--- config.mk ---
export PLATFORM = ihp-sg13g2
export DESIGN_NAME = mmc1_mapper
export DESIGN_NICKNAME = d
export VERILOG_FILES = /design/src/rtl/mmc1_mapper.sv
export SDC_FILE = /design/constraint.sdc
export NUM_CORES = 1
export LEC_CHECK = 0
export BUFFER_PORTS_ARGS = -buffer_cell sg13g2_buf_2
export CORE_MARGIN = 17
export CORE_UTILIZATION = 30
export DETAILED_ROUTE_END_ITERATION = 6
export HOLD_SLACK_MARGIN = 0.05
export PLACE_DENSITY = 0.61
export RECOVER_POWER = 25
export SYNTH_ARGS = -nofsm -noshare
export SYNTH_HDL_FRONTEND = slang
export SYNTH_SLANG_ARGS = --single-unit
--- constraint.sdc ---
create_clock -name clk -period 2.4 [get_ports clk]
set_clock_uncertainty 0.2 [all_clocks]
set_input_delay 0.24 -clock clk [delete_from_list [all_inputs] [get_ports clk]]
set_output_delay 0.24 -clock clk [all_outputs]
set_load 0.1 [all_outputs]
--- src/rtl/mmc1_mapper.sv ---
// mmc1_mapper: MMC1 serial-load register file with PRG/CHR SDRAM address translation and CIRAM A10 select.
// Optional MMC1_CONSEC_WRITE_FILTER_EN drops a write on the M2 cycle right after a committed one (RMW behaviour).
module mmc1_mapper #(
  parameter int ADDR_BITS = 25
) (
  input  logic                 clk,
  input  logic                 rst_n,
  input  logic                 m2,
  input  logic [14:0]          cpu_addr,
  input  logic [7:0]           cpu_data,
  input  logic                 cpu_rw,
  input  logic                 rom_ce,
  input  logic [12:0]          ppu_addr,
  input  logic                 run,
  input  logic [ADDR_BITS-1:0] prg_base,
  input  logic [ADDR_BITS-1:0] chr_base,
  output logic [ADDR_BITS-1:0] prg_addr,
  output logic [ADDR_BITS-1:0] chr_addr,
  output logic                 ciram_a10
);
  logic [1:0] m2_sync_q, rw_sync_q, ce_sync_q;
  logic m2_prev_q;
  logic wr_pend_q, wr_pend_d;
  logic [7:0] hold_data_q, hold_data_d;
  logic [1:0] hold_sel_q, hold_sel_d;
  logic [4:0] control_q, control_d, chr0_q, chr0_d, chr1_q, chr1_d, shift_q, shift_d;
  logic [3:0] prg_q, prg_d;
  logic [2:0] count_q, count_d;
  logic [ADDR_BITS-1:0] prg_addr_q, prg_addr_d, chr_addr_q, chr_addr_d;
  logic ciram_a10_q, ciram_a10_d;
  logic fall, cap, commit;
  logic [4:0] shift_nx, chr_bank;
  logic [3:0] prg_bank;
`ifdef MMC1_CONSEC_WRITE_FILTER_EN
  logic last_wr_q, last_wr_d;
`endif

  // Bring the asynchronous bus strobes into the clk domain and keep the previous m2 for edge detection
  always_ff @(posedge clk or negedge rst_n) begin
    if (!rst_n) begin
      m2_sync_q <= '0;
      rw_sync_q <= 2'b11;
      ce_sync_q <= 2'b11;
      m2_prev_q <= 1'b0;
    end else begin
      m2_sync_q <= {m2_sync_q[0], m2};
      rw_sync_q <= {rw_sync_q[0], cpu_rw};
      ce_sync_q <= {ce_sync_q[0], rom_ce};
      m2_prev_q <= m2_sync_q[1];
    end
  end

  // Capture ROM writes while M2 is high, commit them into the serial loader on the M2 fall
  always_comb begin
    fall        = m2_prev_q & ~m2_sync_q[1];
    cap         = m2_sync_q[1] & ~ce_sync_q[1] & ~rw_sync_q[1];
`ifdef MMC1_CONSEC_WRITE_FILTER_EN
    commit      = fall & wr_pend_q & run & ~last_wr_q;
    last_wr_d   = fall ? commit : last_wr_q;
`else
    commit      = fall & wr_pend_q & run;
`endif
    shift_nx    = {hold_data_q[0], shift_q[4:1]};
    hold_data_d = cap ? cpu_data : hold_data_q;
    hold_sel_d  = cap ? cpu_addr[14:13] : hold_sel_q;
    wr_pend_d   = fall ? 1'b0 : (cap | wr_pend_q);
    control_d   = control_q;
    chr0_d      = chr0_q;
    chr1_d      = chr1_q;
    prg_d       = prg_q;
    shift_d     = shift_q;
    count_d     = count_q;
    if (commit) begin
      if (hold_data_q[7]) begin
        shift_d   = '0;
        count_d   = '0;
        control_d = control_q | 5'h0C;
      end else if (count_q == 3'd4) begin
        shift_d   = '0;
        count_d   = '0;
        control_d = (hold_sel_q == 2'd0) ? shift_nx : control_q;
        chr0_d    = (hold_sel_q == 2'd1) ? shift_nx : chr0_q;
        chr1_d    = (hold_sel_q == 2'd2) ? shift_nx : chr1_q;
        prg_d     = (hold_sel_q == 2'd3) ? shift_nx[3:0] : prg_q;
      end else begin
        shift_d   = shift_nx;
        count_d   = count_q + 3'd1;
      end
    end
    if (!run) begin
      wr_pend_d = 1'b0;
      control_d = 5'h0C;
      chr0_d    = '0;
      chr1_d    = '0;
      prg_d     = '0;
      shift_d   = '0;
      count_d   = '0;
`ifdef MMC1_CONSEC_WRITE_FILTER_EN
      last_wr_d = 1'b0;
`endif
    end
  end

  // Translate the current bus addresses through the bank registers
  always_comb begin
    prg_bank    = !control_q[3] ? {prg_q[3:1], cpu_addr[14]} :
                  !control_q[2] ? (cpu_addr[14] ? prg_q : 4'h0) :
                                  (cpu_addr[14] ? 4'hF : prg_q);
    chr_bank    = control_q[4] ? (ppu_addr[12] ? chr1_q : chr0_q) : {chr0_q[4:1], ppu_addr[12]};
    prg_addr_d  = prg_base + ADDR_BITS'({prg_bank, cpu_addr[13:0]});
    chr_addr_d  = chr_base + ADDR_BITS'({chr_bank, ppu_addr[11:0]});
    ciram_a10_d = control_q[1] ? (control_q[0] ? ppu_addr[11] : ppu_addr[10]) : control_q[0];
  end

  // Mapper state and registered outputs
  always_ff @(posedge clk or negedge rst_n) begin
    if (!rst_n) begin
      wr_pend_q   <= 1'b0;
      hold_data_q <= '0;
      hold_sel_q  <= '0;
      control_q   <= 5'h0C;
      chr0_q      <= '0;
      chr1_q      <= '0;
      prg_q       <= '0;
      shift_q     <= '0;
      count_q     <= '0;
      prg_addr_q  <= '0;
      chr_addr_q  <= '0;
      ciram_a10_q <= 1'b0;
    end else begin
      wr_pend_q   <= wr_pend_d;
      hold_data_q <= hold_data_d;
      hold_sel_q  <= hold_sel_d;
      control_q   <= control_d;
      chr0_q      <= chr0_d;
      chr1_q      <= chr1_d;
      prg_q       <= prg_d;
      shift_q     <= shift_d;
      count_q     <= count_d;
      prg_addr_q  <= prg_addr_d;
      chr_addr_q  <= chr_addr_d;
      ciram_a10_q <= ciram_a10_d;
    end
  end

`ifdef MMC1_CONSEC_WRITE_FILTER_EN
  // Remember whether the last M2 cycle committed a write
  always_ff @(posedge clk or negedge rst_n) begin
    if (!rst_n) last_wr_q <= 1'b0;
    else        last_wr_q <= last_wr_d;
  end
`endif

  assign prg_addr  = prg_addr_q;
  assign chr_addr  = chr_addr_q;
  assign ciram_a10 = ciram_a10_q;
endmodule

; Yosys cells after proc, flatten, opt, wreduce, memory -nomap -nowiden
; Cells that the tools add are included.
[totals]
word_cells = 86
register_bits = 96
output_inout_bits = 51
[op_classes]
add_sub_neg = 3
n_reduce_logical = 6
muxes = 38
eq_ne = 13
bitwise_logic = 9
[ops]
columns = operator, count
row1 = $mux 5, 21
row2 = $mux 4, 9
row3 = $add 25x17->25, 1
row4 = $add 25x18->25, 1
row5 = $reduce_and 4->1, 4
row6 = $mux 3, 4
row7 = $ne 2x1->1 const B, 6
row8 = $ne 3x1->1 const B, 2
row9 = $and 1x1->1, 5
row10 = $eq 2x2->1 const B, 2
row11 = $mux 1, 4
row12 = $add 3x1->3 const B, 1
row13 = $eq 3x3->1 const B, 1
row14 = $not 1->1, 3
row15 = $reduce_and 3->1, 1
row16 = $eq 2x1->1 const B, 1
row17 = $logic_not 2->1, 1
row18 = $ne 2x2->1 const B, 1
row19 = $or 1x1->1, 1

; Longest topological paths before layout
; Gate-level depths: netlist (run 1).
[depth]
depth_word = 6
ltp_mapped = 13
depth_no_buf = 11

; Least setup slack after synthesis (run 1)
; OpenSTA, ideal clock, no wires.
[synth_path]
kind = input port to flip-flop
start = input ppu_addr[2]
end = register chr_addr_q[19] (netlist: chr_addr[19])
arrival_time_ns = 1.864
path_stages = 13
path_slack_ns = 0.214
path_buffers = 2
required_ns = 2.078
path_cell_list = buf_8 -> a21oi_2 -> o21ai_1 -> a221oi_1 -> a22oi_1 -> o21ai_1 -> o21ai_1 -> and4_2 -> nor4_1 -> or4_1 -> buf_4 -> nand3b_1 -> xnor2_1
[synth_via]
elab_chain_len = 1
[synth_rtl]
columns = element, line_no
row1 = start: declaration, 13  ; input logic [12:0] ppu_addr,
row2 = $add 25x17->25, 111  ; chr_addr_d = chr_base + ADDR_BITS'({chr_bank, ppu_addr[11:0]});
row3 = via chr_addr_d[19], 29  ; logic [ADDR_BITS-1:0] prg_addr_q, prg_addr_d, chr_addr_q, chr_addr_d;
row4 = end signal: assignment, 141  ; chr_addr_q <= chr_addr_d;
row5 = end: declaration, 29
; The timed path passes the listed nets, and every way through them passes these cells.
; A chain may end at the register's enable or synchronous reset.

; Worst setup path in the final report (run 1)
[layout_path]
start = input chr_base[8]
end = register chr_addr_q[16] (netlist: chr_addr[16])
[layout_via]
elab_chain_len = 1
[layout_rtl]
columns = element, line_no
row1 = start: declaration, 16  ; input logic [ADDR_BITS-1:0] chr_base,
row2 = $add 25x17->25, 111
row3 = via chr_addr_d[16], 29
; The timed path passes the listed nets, and every way through them passes these cells.

==> impl_metrics.py, run 1 <==
metrics = {
    "global_route": {
        "overflow": 0,
        "grt_pass1_vias": 4326,
        "grt_usage_pct": 5.59,
        "grt_max_degree": 17,
        "grt_antenna_before_repair": 0,
        "grt_pass1_wl_mm": 27.4,
    },
    "floorplanning": {
        "io_pins": 143,
        "fp.dieH_um": 205,
        "die_w_um": 205,
        "row_count": 44,
        "dieArea_um2": 42200,
        "start_util_pct": 31.0,
        "taps": 0,
        "core_um2": 28400,
    },
    "routing": {
        "wire_per_inst_um": 22.5,
        "via_per_inst": 5.29,
        "dr_total_vias": 4117,
        "drt_first_pass_iters": 4,
        "postRouteAntennaNets": 0,
        "drt_iter0_drc": 149,
        "drc": 0,
        "drt_wl_total_mm": 17.5,
    },
    "cells_and_area": {
        "layout.nets": 865,
        "ff_latch_area_um2": 4360,
        "drive_gt1_share_pct": 18.8,
        "syn_to_final_growth_pct": 41.8,
        "instances_no_fill": 778,
        "multi_input_area_um2": 4130,
        "final_util_pct": 44.0,
        "antenna_cells": 0,
        "nFillCells": 1684,
    },
    "timing": {
        "rsz0062_at_grt": "true",
        "worst_slew_pin_slew_ns": 0.437,
        "fin_crit_ns": 2.30,
        "clock.fmax_mhz": 434,
        "slew_violations": 0,
        "drv_fanout": 1,
        "max_slew_margin_pct": 82.6,
        "period_share_pct": 95.9,
        "setup_viol": 0,
        "hold_violations": 0,
    },
    "critical_path": {
        "worstSetupPathType": "input port to flip-flop",
        "cp.arrival_ns": 2.28,
        "slowest_delay_ns": 0.37,
        "slowest_stage": "dlygate4sd3_1",
        "crit_top_cell": "o21ai_1",
        "cp-start-kind": "input port",
        "required_ns": 2.38,
        "crit_path_end_kind": "flip-flop",
        "crit_chain": "dlygate4sd3_1 > buf_2 > xnor2_1 > nor4_2 > nor3_1 > inv_1 > o21ai_1 > o21ai_1 > and4_2 > or2_1 > a21o_1 > o21ai_1 > xnor2_1 > dlygate4sd3_1",
        "cp_max_fo": 4,
    },
    "synth": {
        "yosysTopAreaCell": "dfrbpq_1",
        "synth.area.mux_share_pct": 5.37,
        "seq_area_frac_synth_pct": 49.4,
        "netlist_top_cells_count": "dfrbpq_1 (89), xnor2_1 (52), nor2_1 (40)",
        "synth_compound_area_share_pct": 10.8,
        "synth_top_area_share_pct": 49.4,
        "synth_comb_area_leader": "simple AND/OR/NAND/NOR gates",
        "synthesis.yosys.warnings": 1,
        "syn_nets": 604,
        "synth_xor_area_share_pct": 13.0,
        "synth_most_common_cell": "dfrbpq_1",
        "yosys.area_share.simple_pct": 17.4,
        "synth_area_leaders": "dfrbpq_1 (49%), xnor2_1 (8.6%), mux2_1 (5.1%), xor2_1 (4.4%), o21ai_1 (3.5%)",
        "netlist_instances": 512,
        "ys_ff_latch": 89,
        "synth_ff_type": "dfrbpq_1",
        "syn_area_per_cell_um2": 17.2,
        "syn_area_um2": 8820,
        "synth_cell_type_count": 33,
    },
    "power": {
        "power_density_nw_per_um2": 376,
        "ir_drop_mv": 13.7,
        "pwr-share-seq_pct": 46.8,
        "p_int_mw": 3.53,
        "leakage_nw": 1100,
        "swShare_pct": 24.8,
        "p_comb_share_pct": 21.9,
        "clkPwrFrac_pct": 31.3,
        "p_sw_mw": 1.17,
    },
    "clocking": {
        "clock-sinks": 89,
        "cts_buffer_depth": 2,
        "htreeDepth": 4,
        "cts_root_buffer": "buf_8",
        "clock_latency_ns": 0.29,
        "cts_buffers": 17,
        "clk_pin_slew_ns": 0.03,
        "cts_tree": "built",
    },
    "status": {
        "violations": "fanout limit",
        "status": "finished with violations",
    },
    "placement": {
        "hpwlAfterDp_mm": 12.7,
        "port-buffer-count": 136,
        "gp_congestion": 0.531,
        "place_inst": 647,
    },
    "job": {
        "drv_cap": 0,
    },
    "worst_hold_path": {
        "min_path_type": "flip-flop to flip-flop",
    },
}
worst max-delay path, delay by kind of cell:
kind | cells | cell delay (ns)
buffers and inverters | 4 | 0.87
AO/OA/AOI/OAI | 4 | 0.42
XOR/XNOR | 2 | 0.22
AND/OR/NAND/NOR | 4 | 0.53
power by group through the flow:
stage	sequential, mW	combinational (mW)	clock, mW
3_5_place_dp	2.21	0.871	0
3_3_place_gp	2.21	0.867	0
2_1_floorplan	2.65	0.197	0
5_1_grt	2.21	1.08	1.55
4_1_cts	2.20	1.03	1.51
6_report	2.20	1.03	1.47
final timing paths:
path,startpoint,end,slack (ns),cells after the start
min in group asynchronous,rst_n,chr1_q[2],0.47,2
setup reg to reg,control_q[3],prg_addr[24],0.24,12
hold reg to reg,m2_sync_q[1],m2_prev_q,0.05,0
max in group asynchronous,rst_n,chr_addr[22],0.84,5
setup / recovery,chr_base[8],chr_addr[16],0.1,14
hold / removal,m2_sync_q[1],m2_prev_q,0.05,0
flip-flops by register name, summed over array words and instances (netlist names), 3 cells and up:
signal     count
chr_addr      25
prg_addr      25
chr0_q         5
chr1_q         5
control_q      5
prg_q          4
shift_q        4
count_q        3
layout make-up:
cell class,instances,share of cell area (%)
flip-flops and latches,89,34.9
clock buffers,17,5.99
clock inverters,7,0.305
multi-input cells,371,33.0
inverters,30,1.31
repair buffers,264,24.5
what timing repair did:
action / in CTS / in global routing
hold endpoints to repair: 68 / 0
hold buffers: 102 / 0
gates resized for setup: 0 / 4
endpoints found under the setup margin: 0 / 3
setup buffers: 0 / 5
per-layer routing:
metal | track usage, % | wire length [um]
Metal3 | 9.09 | 7650
Metal4 | 0 | 152
Metal5 | 0 | 0
Metal2 | 13.8 | 9690
placed cells by master, fill, tap and decap left out, drive strengths merged:
master / n
xor2: 27
a22oi: 13
buf: 179
or2: 6
nand3: 12
dfrbpq: 89
mux2: 26
nand2b: 6
nor4: 6
and3: 4
and4: 2
a21o: 12
or3: 5
a221oi: 5
nand3b: 6
a21oi: 30
nand2: 27
nor2: 40
or4: 1
nand4: 2
nor2b: 5
o21ai: 34
inv: 37
nor3: 20
and2: 30
xnor2: 52
dlygate4sd3: 102
kinds of logic (layout without fill, tap and decap cells):
group | count (synthesis) | count (layout)
xor+xnor | 79 | 79
simple gates | 172 | 172
compound gates | 94 | 94
flops | 89 | 89
buf+inv | 52 | 318
mux | 26 | 26
metrics by stage:
| step | setup WS [ns] | hold WS, ns | power [mW] | cell area (um^2) | setup TNS (ns) |
|---|---|---|---|---|---|
| floorplan | 0.214 | -0.0164 | 2.85 | 8820 | 0 |
| global placement | 0.0250 | -0.0148 | 3.08 | 10000 | 0 |
| detailed placement | -0.0233 | -0.0138 | 3.09 | 10000 | -0.0555 |
| CTS | 0.0344 | 0.0523 | 4.74 | 12500 | 0 |
| global route | -0.00481 | 0.0718 | 4.85 | 12500 | -0.00481 |
| finish | 0.0974 | 0.0506 | 4.70 | 12500 | 0 |
No activity file was read; power rests on OpenSTA's default activity.
==> run 2, diff against run 1 <==
--- a/config.mk
+++ b/config.mk
@@ -6,7 +6,6 @@
 export NUM_CORES = 1
 export LEC_CHECK = 0
 export BUFFER_PORTS_ARGS = -buffer_cell sg13g2_buf_2
-export CORE_MARGIN = 17
 export CORE_UTILIZATION = 30
 export DETAILED_ROUTE_END_ITERATION = 6
 export HOLD_SLACK_MARGIN = 0.05
==> impl_metrics.py, run 2 (synthesis results as in run 1) <==
metrics = {
    "status": {
        "status": "finished with violations",
        "violations": "fanout limit",
    },
    "placement": {
        "place_inst": 648,
        "port-buffer-count": 136,
        "gp_congestion": 0.529,
        "hpwlAfterDp_mm": 12.6,
    },
    "worst_hold_path": {
        "min_path_type": "flip-flop to flip-flop",
    },
    "cells_and_area": {
        "multi_input_area_um2": 4130,
        "layout.nets": 858,
        "final_common_cell": "buf_2",
        "instances_no_fill": 771,
        "final_cell_mix": "buf_2 (120), dlygate4sd3_1 (93), dfrbpq_1 (89)",
        "drive_gt1_share_pct": 18.9,
        "antenna_cells": 0,
        "syn_to_final_growth_pct": 40.5,
        "ff_latch_area_um2": 4360,
        "nFillCells": 1691,
        "final_util_pct": 43.6,
    },
    "critical_path": {
        "endpoint": "prg_addr[24]",
        "r2r_setup_slack_ns": 0.22,
        "worstSetupPathType": "input port to flip-flop",
        "r2r_cells": 12,
        "cp_max_fo": 4,
        "cp.arrival_ns": 2.35,
        "required_ns": 2.38,
        "crit_path_end_kind": "flip-flop",
        "crit_start": "cpu_addr[7]",
        "reg2reg_to": "prg_addr[24]",
        "cp-start-kind": "input port",
        "r2r-start": "control_q[3]",
    },
    "global_route": {
        "overflow": 0,
        "grt_antenna_before_repair": 0,
        "grt_pass1_wl_mm": 26.9,
        "grt_usage_pct": 5.52,
        "grt_pass1_vias": 4273,
        "grt_max_degree": 17,
    },
    "routing": {
        "via_per_inst": 5.31,
        "drt_first_pass_iters": 4,
        "metal4_length_um": 230,
        "wl_metal3_mm": 7.66,
        "wl_metal2_mm": 9.50,
        "drt_wl_total_mm": 17.4,
        "drt_iter0_drc": 117,
        "dr_total_vias": 4097,
        "postRouteAntennaNets": 0,
        "drc": 0,
        "wire_per_inst_um": 22.6,
    },
    "clocking": {
        "cts_root_buffer": "buf_8",
        "clock-sinks": 89,
        "htreeDepth": 4,
        "clk_pin_slew_ns": 0.03,
        "cts_buffers": 17,
        "cts_buffer_depth": 2,
        "clock_latency_ns": 0.29,
        "cts_tree": "built",
    },
    "timing": {
        "fin_crit_ns": 2.37,
        "period_share_pct": 98.8,
        "max_slew_margin_pct": 82.5,
        "drv_fanout": 1,
        "hold_violations": 0,
        "worst_slew_pin_slew_ns": 0.439,
        "setup_viol": 0,
        "clock.fmax_mhz": 422,
        "timing.hold.ws_ns": 0.0454,
        "slew_violations": 0,
    },
    "floorplanning": {
        "row_count": 44,
        "core_um2": 28400,
        "start_util_pct": 31.0,
        "fp.dieH_um": 206,
        "dieArea_um2": 42600,
        "io_pins": 143,
        "taps": 0,
        "die_w_um": 206,
    },
    "job": {
        "drv_cap": 0,
    },
    "power": {
        "leakage_nw": 1100,
        "ir_drop_mv": 3.67,
        "power_density_nw_per_um2": 377,
    },
}
==> run 2: per-stage QoR <==
stage	area [um^2]	setup WS, ns	power (mW)	setup TNS, ns
after CTS	12400	0.0217	4.72	0
final	12400	0.0287	4.68	0
after floorplan	8820	0.214	2.85	0
after global placement	10000	0.0511	3.08	0
after global routing	12400	-0.0568	4.84	-0.144
after detailed placement	10000	0.0155	3.08	0
==> run 2: how the worst min path moves through the flow <==
stage	depth (start not counted)	slack (ns)	start	endpoint
after floorplan	0	-0.02	ce_sync_q[0]	ce_sync_q[1]
after global placement	0	-0.01	ce_sync_q[0]	ce_sync_q[1]
after detailed placement	0	-0.02	rw_sync_q[0]	rw_sync_q[1]
after CTS	4	0.05	prg_base[1]	prg_addr[2]
final	0	0.05	m2_sync_q[1]	m2_prev_q
after global routing	0	0.06	m2_sync_q[1]	m2_prev_q
==> run 2: where the power goes <==
part           switching, mW  internal (mW)
Sequential            0.0324           2.16
Combinational          0.664          0.349
Clock                  0.462           1.01
Total                   1.16           3.52
==> run 2: cell type report <==
cell class,instances,share of cell area [%]
Sequential cell,89,35.2
Clock buffer,17,6.04
Timing Repair Buffer,257,23.8
Clock inverter,7,0.307
Inverter,30,1.32
Multi-Input combinational cell,371,33.3
==> run 2: critical path, stage by stage <==
cell	delay, ns
dlygate4sd3_1	0.36
buf_2	0.09
inv_1	0.06
a21oi_1	0.07
a21oi_1	0.12
a21oi_2	0.12
a21o_1	0.14
a22oi_1	0.13
o21ai_1	0.12
a221oi_1	0.24
nor2_2	0.12
nand3_1	0.07
xnor2_1	0.09
dlygate4sd3_1	0.37
==> run 2: per-layer routing <==
metal	vias up	global-route usage [%]	share of wire, %
Metal1	2305	-	-
Metal3	39	8.99	44
Metal2	1751	13.5	55
Metal5	-	0	0.17
Metal4	2	0	1.3
==> run 2: timing repair <==
item / CTS / global route
hold buffers: 97 / 0
setup endpoints to repair: 0 / 14
setup buffers: 0 / 6
resized for setup: 0 / 10
hold endpoints to repair: 64 / 0
==> run 3, diff against run 2 <==
--- a/config.mk
+++ b/config.mk
@@ -6,9 +6,10 @@
 export NUM_CORES = 1
 export LEC_CHECK = 0
 export BUFFER_PORTS_ARGS = -buffer_cell sg13g2_buf_2
+export CORE_ASPECT_RATIO = 1.25
 export CORE_UTILIZATION = 30
 export DETAILED_ROUTE_END_ITERATION = 6
-export HOLD_SLACK_MARGIN = 0.05
+export HOLD_SLACK_MARGIN = 0.06
 export PLACE_DENSITY = 0.61
 export RECOVER_POWER = 25
 export SYNTH_ARGS = -nofsm -noshare
==> impl_metrics.py, run 3 (synthesis results as in run 1) <==
metrics = {
    "power": {
        "ir_drop_mv": 8.12,
        "leakage_nw": 1120,
        "power_density_nw_per_um2": 372,
        "finalPower_mw": 4.71,
    },
    "timing": {
        "drv_fanout": 1,
        "max_slew_margin_pct": 82.8,
        "fin_ws_ns": 0.0250,
        "rsz0062_at_grt": "true",
        "slew_violations": 0,
        "period_share_pct": 99.0,
        "fin_crit_ns": 2.38,
        "timing.hold.ws_ns": 0.0949,
        "setup_viol": 0,
        "hold_violations": 0,
        "clock.fmax_mhz": 421,
        "worst_slew_pin_slew_ns": 0.431,
    },
    "cells_and_area": {
        "stdcell_area_um2": 12700,
        "layout.nets": 877,
        "final_common_cell": "buf_2",
        "drive_gt1_share_pct": 19.2,
        "final_cell_mix": "buf_2 (123), dlygate4sd3_1 (108), dfrbpq_1 (89)",
        "antenna_cells": 0,
        "syn_to_final_growth_pct": 43.5,
        "final_util_pct": 43.8,
    },
    "global_route": {
        "grt_pass1_vias": 4381,
        "overflow": 0,
        "grt_pass1_wl_mm": 28.1,
        "grt_antenna_before_repair": 0,
        "grt_max_degree": 17,
        "grt_usage_pct": 5.71,
    },
    "critical_path": {
        "cp.arrival_ns": 2.36,
        "slowest_delay_ns": 0.37,
        "cp_top_family": "simple AND/OR/NAND/NOR gates",
        "worstSetupPathType": "input port to flip-flop",
        "path_buf_inv": 3,
        "crit_top_cell": "o21ai_1",
        "crit_chain": "buf_2 > a22oi_1 > nor4_1 > o21ai_1 > a22oi_1 > buf_4 > o21ai_1 > o21ai_1 > and4_2 > nor4_1 > or4_1 > nor2_2 > xor2_1 > dlygate4sd3_1",
        "cp_max_fo": 7,
        "crit_path_end_kind": "flip-flop",
        "cp-start-kind": "input port",
        "required_ns": 2.38,
        "r2r_setup_slack_ns": 0.15,
        "slowest_stage": "dlygate4sd3_1",
    },
    "status": {
        "status": "finished with violations",
        "violations": "fanout limit",
    },
    "floorplanning": {
        "dieArea_um2": 42700,
        "row_count": 50,
        "start_util_pct": 30.5,
        "io_pins": 143,
        "core_um2": 28900,
        "taps": 0,
        "fp.dieH_um": 227,
        "die_w_um": 188,
    },
    "placement": {
        "port-buffer-count": 136,
        "hpwlAfterDp_mm": 12.7,
        "gp_congestion": 0.534,
        "placedInstanceArea_um2": 10000,
        "dp_slack_ns": 0.0208,
    },
    "routing": {
        "dr_total_vias": 4121,
        "drc": 0,
        "drt_iter0_drc": 235,
        "wire_per_inst_um": 22.4,
        "drt_first_pass_iters": 4,
        "drt_wl_total_mm": 17.7,
        "via_per_inst": 5.22,
        "postRouteAntennaNets": 0,
    },
    "clocking": {
        "clock_latency_ns": 0.29,
        "htreeDepth": 4,
        "cts_tree": "built",
        "cts_root_buffer": "buf_8",
        "clk_pin_slew_ns": 0.03,
        "clock-sinks": 89,
        "cts_buffers": 17,
        "cts_buffer_depth": 2,
    },
    "worst_hold_path": {
        "min_path_type": "input port to flip-flop",
    },
    "job": {
        "drv_cap": 0,
    },
}
## run 3: changes by cell type in the layout (fill, tap and decap cells not counted), sizes merged
cell / previous run / this run
buf: 177 / 185
dlygate4sd2: 4 / 0
dlygate4sd3: 93 / 108
## run 3: per-layer routing
layer	global-route usage, %	vias up	routed length [um]
Metal5	0	-	0
Metal3	8.92	51	7570
Metal2	14.6	1718	9850
Metal1	-	2352	-
Metal4	0	0	276
## run 3: final cells by class
type	count	area, um^2
clock inverters	7	38.1
clock buffers	17	749
multi-input cells	371	4130
inverters	30	163
flip-flops and latches	89	4360
repair buffers	276	3220
fillers	1728	16300
## run 3: report_power, final
group / switching (mW) / internal (mW)
logic: 0.670 / 0.376
clock network: 0.462 / 1.01
registers: 0.0324 / 2.16
total: 1.16 / 3.54
## run 3: what timing repair did
| action | in CTS | in global routing |
|---|---|---|
| setup buffers | 0 | 7 |
| endpoints found under the setup margin | 0 | 6 |
| hold endpoints to repair | 67 | 0 |
| gates resized for setup | 0 | 7 |
| hold buffers | 108 | 0 |
## run 3: through the flow
stage / std cells / TNS [ns]
floorplan: 512 / 0
global placement: 651 / 0
detailed placement: 651 / 0
CTS: 783 / 0
global route: 790 / -0.171
finish: 790 / 0
## run 3: final timing paths
| check | end | from | depth (start not counted) |
|---|---|---|---|
| max | chr_addr[20] | chr_base[1] | 14 |
| max in group asynchronous | prg_addr[15] | rst_n | 5 |
| max reg2reg | chr_addr[20] | control_q[4] | 10 |
| min reg2reg | wr_pend_q | m2_sync_q[1] | 2 |
| min in group asynchronous | chr_addr[9] | rst_n | 2 |
| min | prg_addr[8] | cpu_addr[6] | 4 |
## run 3: worst reg2reg max path, stage delays in order, from the launching register on
cell	delay, ns
dfrbpq_1	0.20
nand2_2	0.11
mux2_1	0.21
xor2_1	0.16
and2_1	0.11
and4_2	0.21
nor4_1	0.06
or4_1	0.31
nor2_2	0.09
xor2_1	0.10
dlygate4sd3_1	0.37
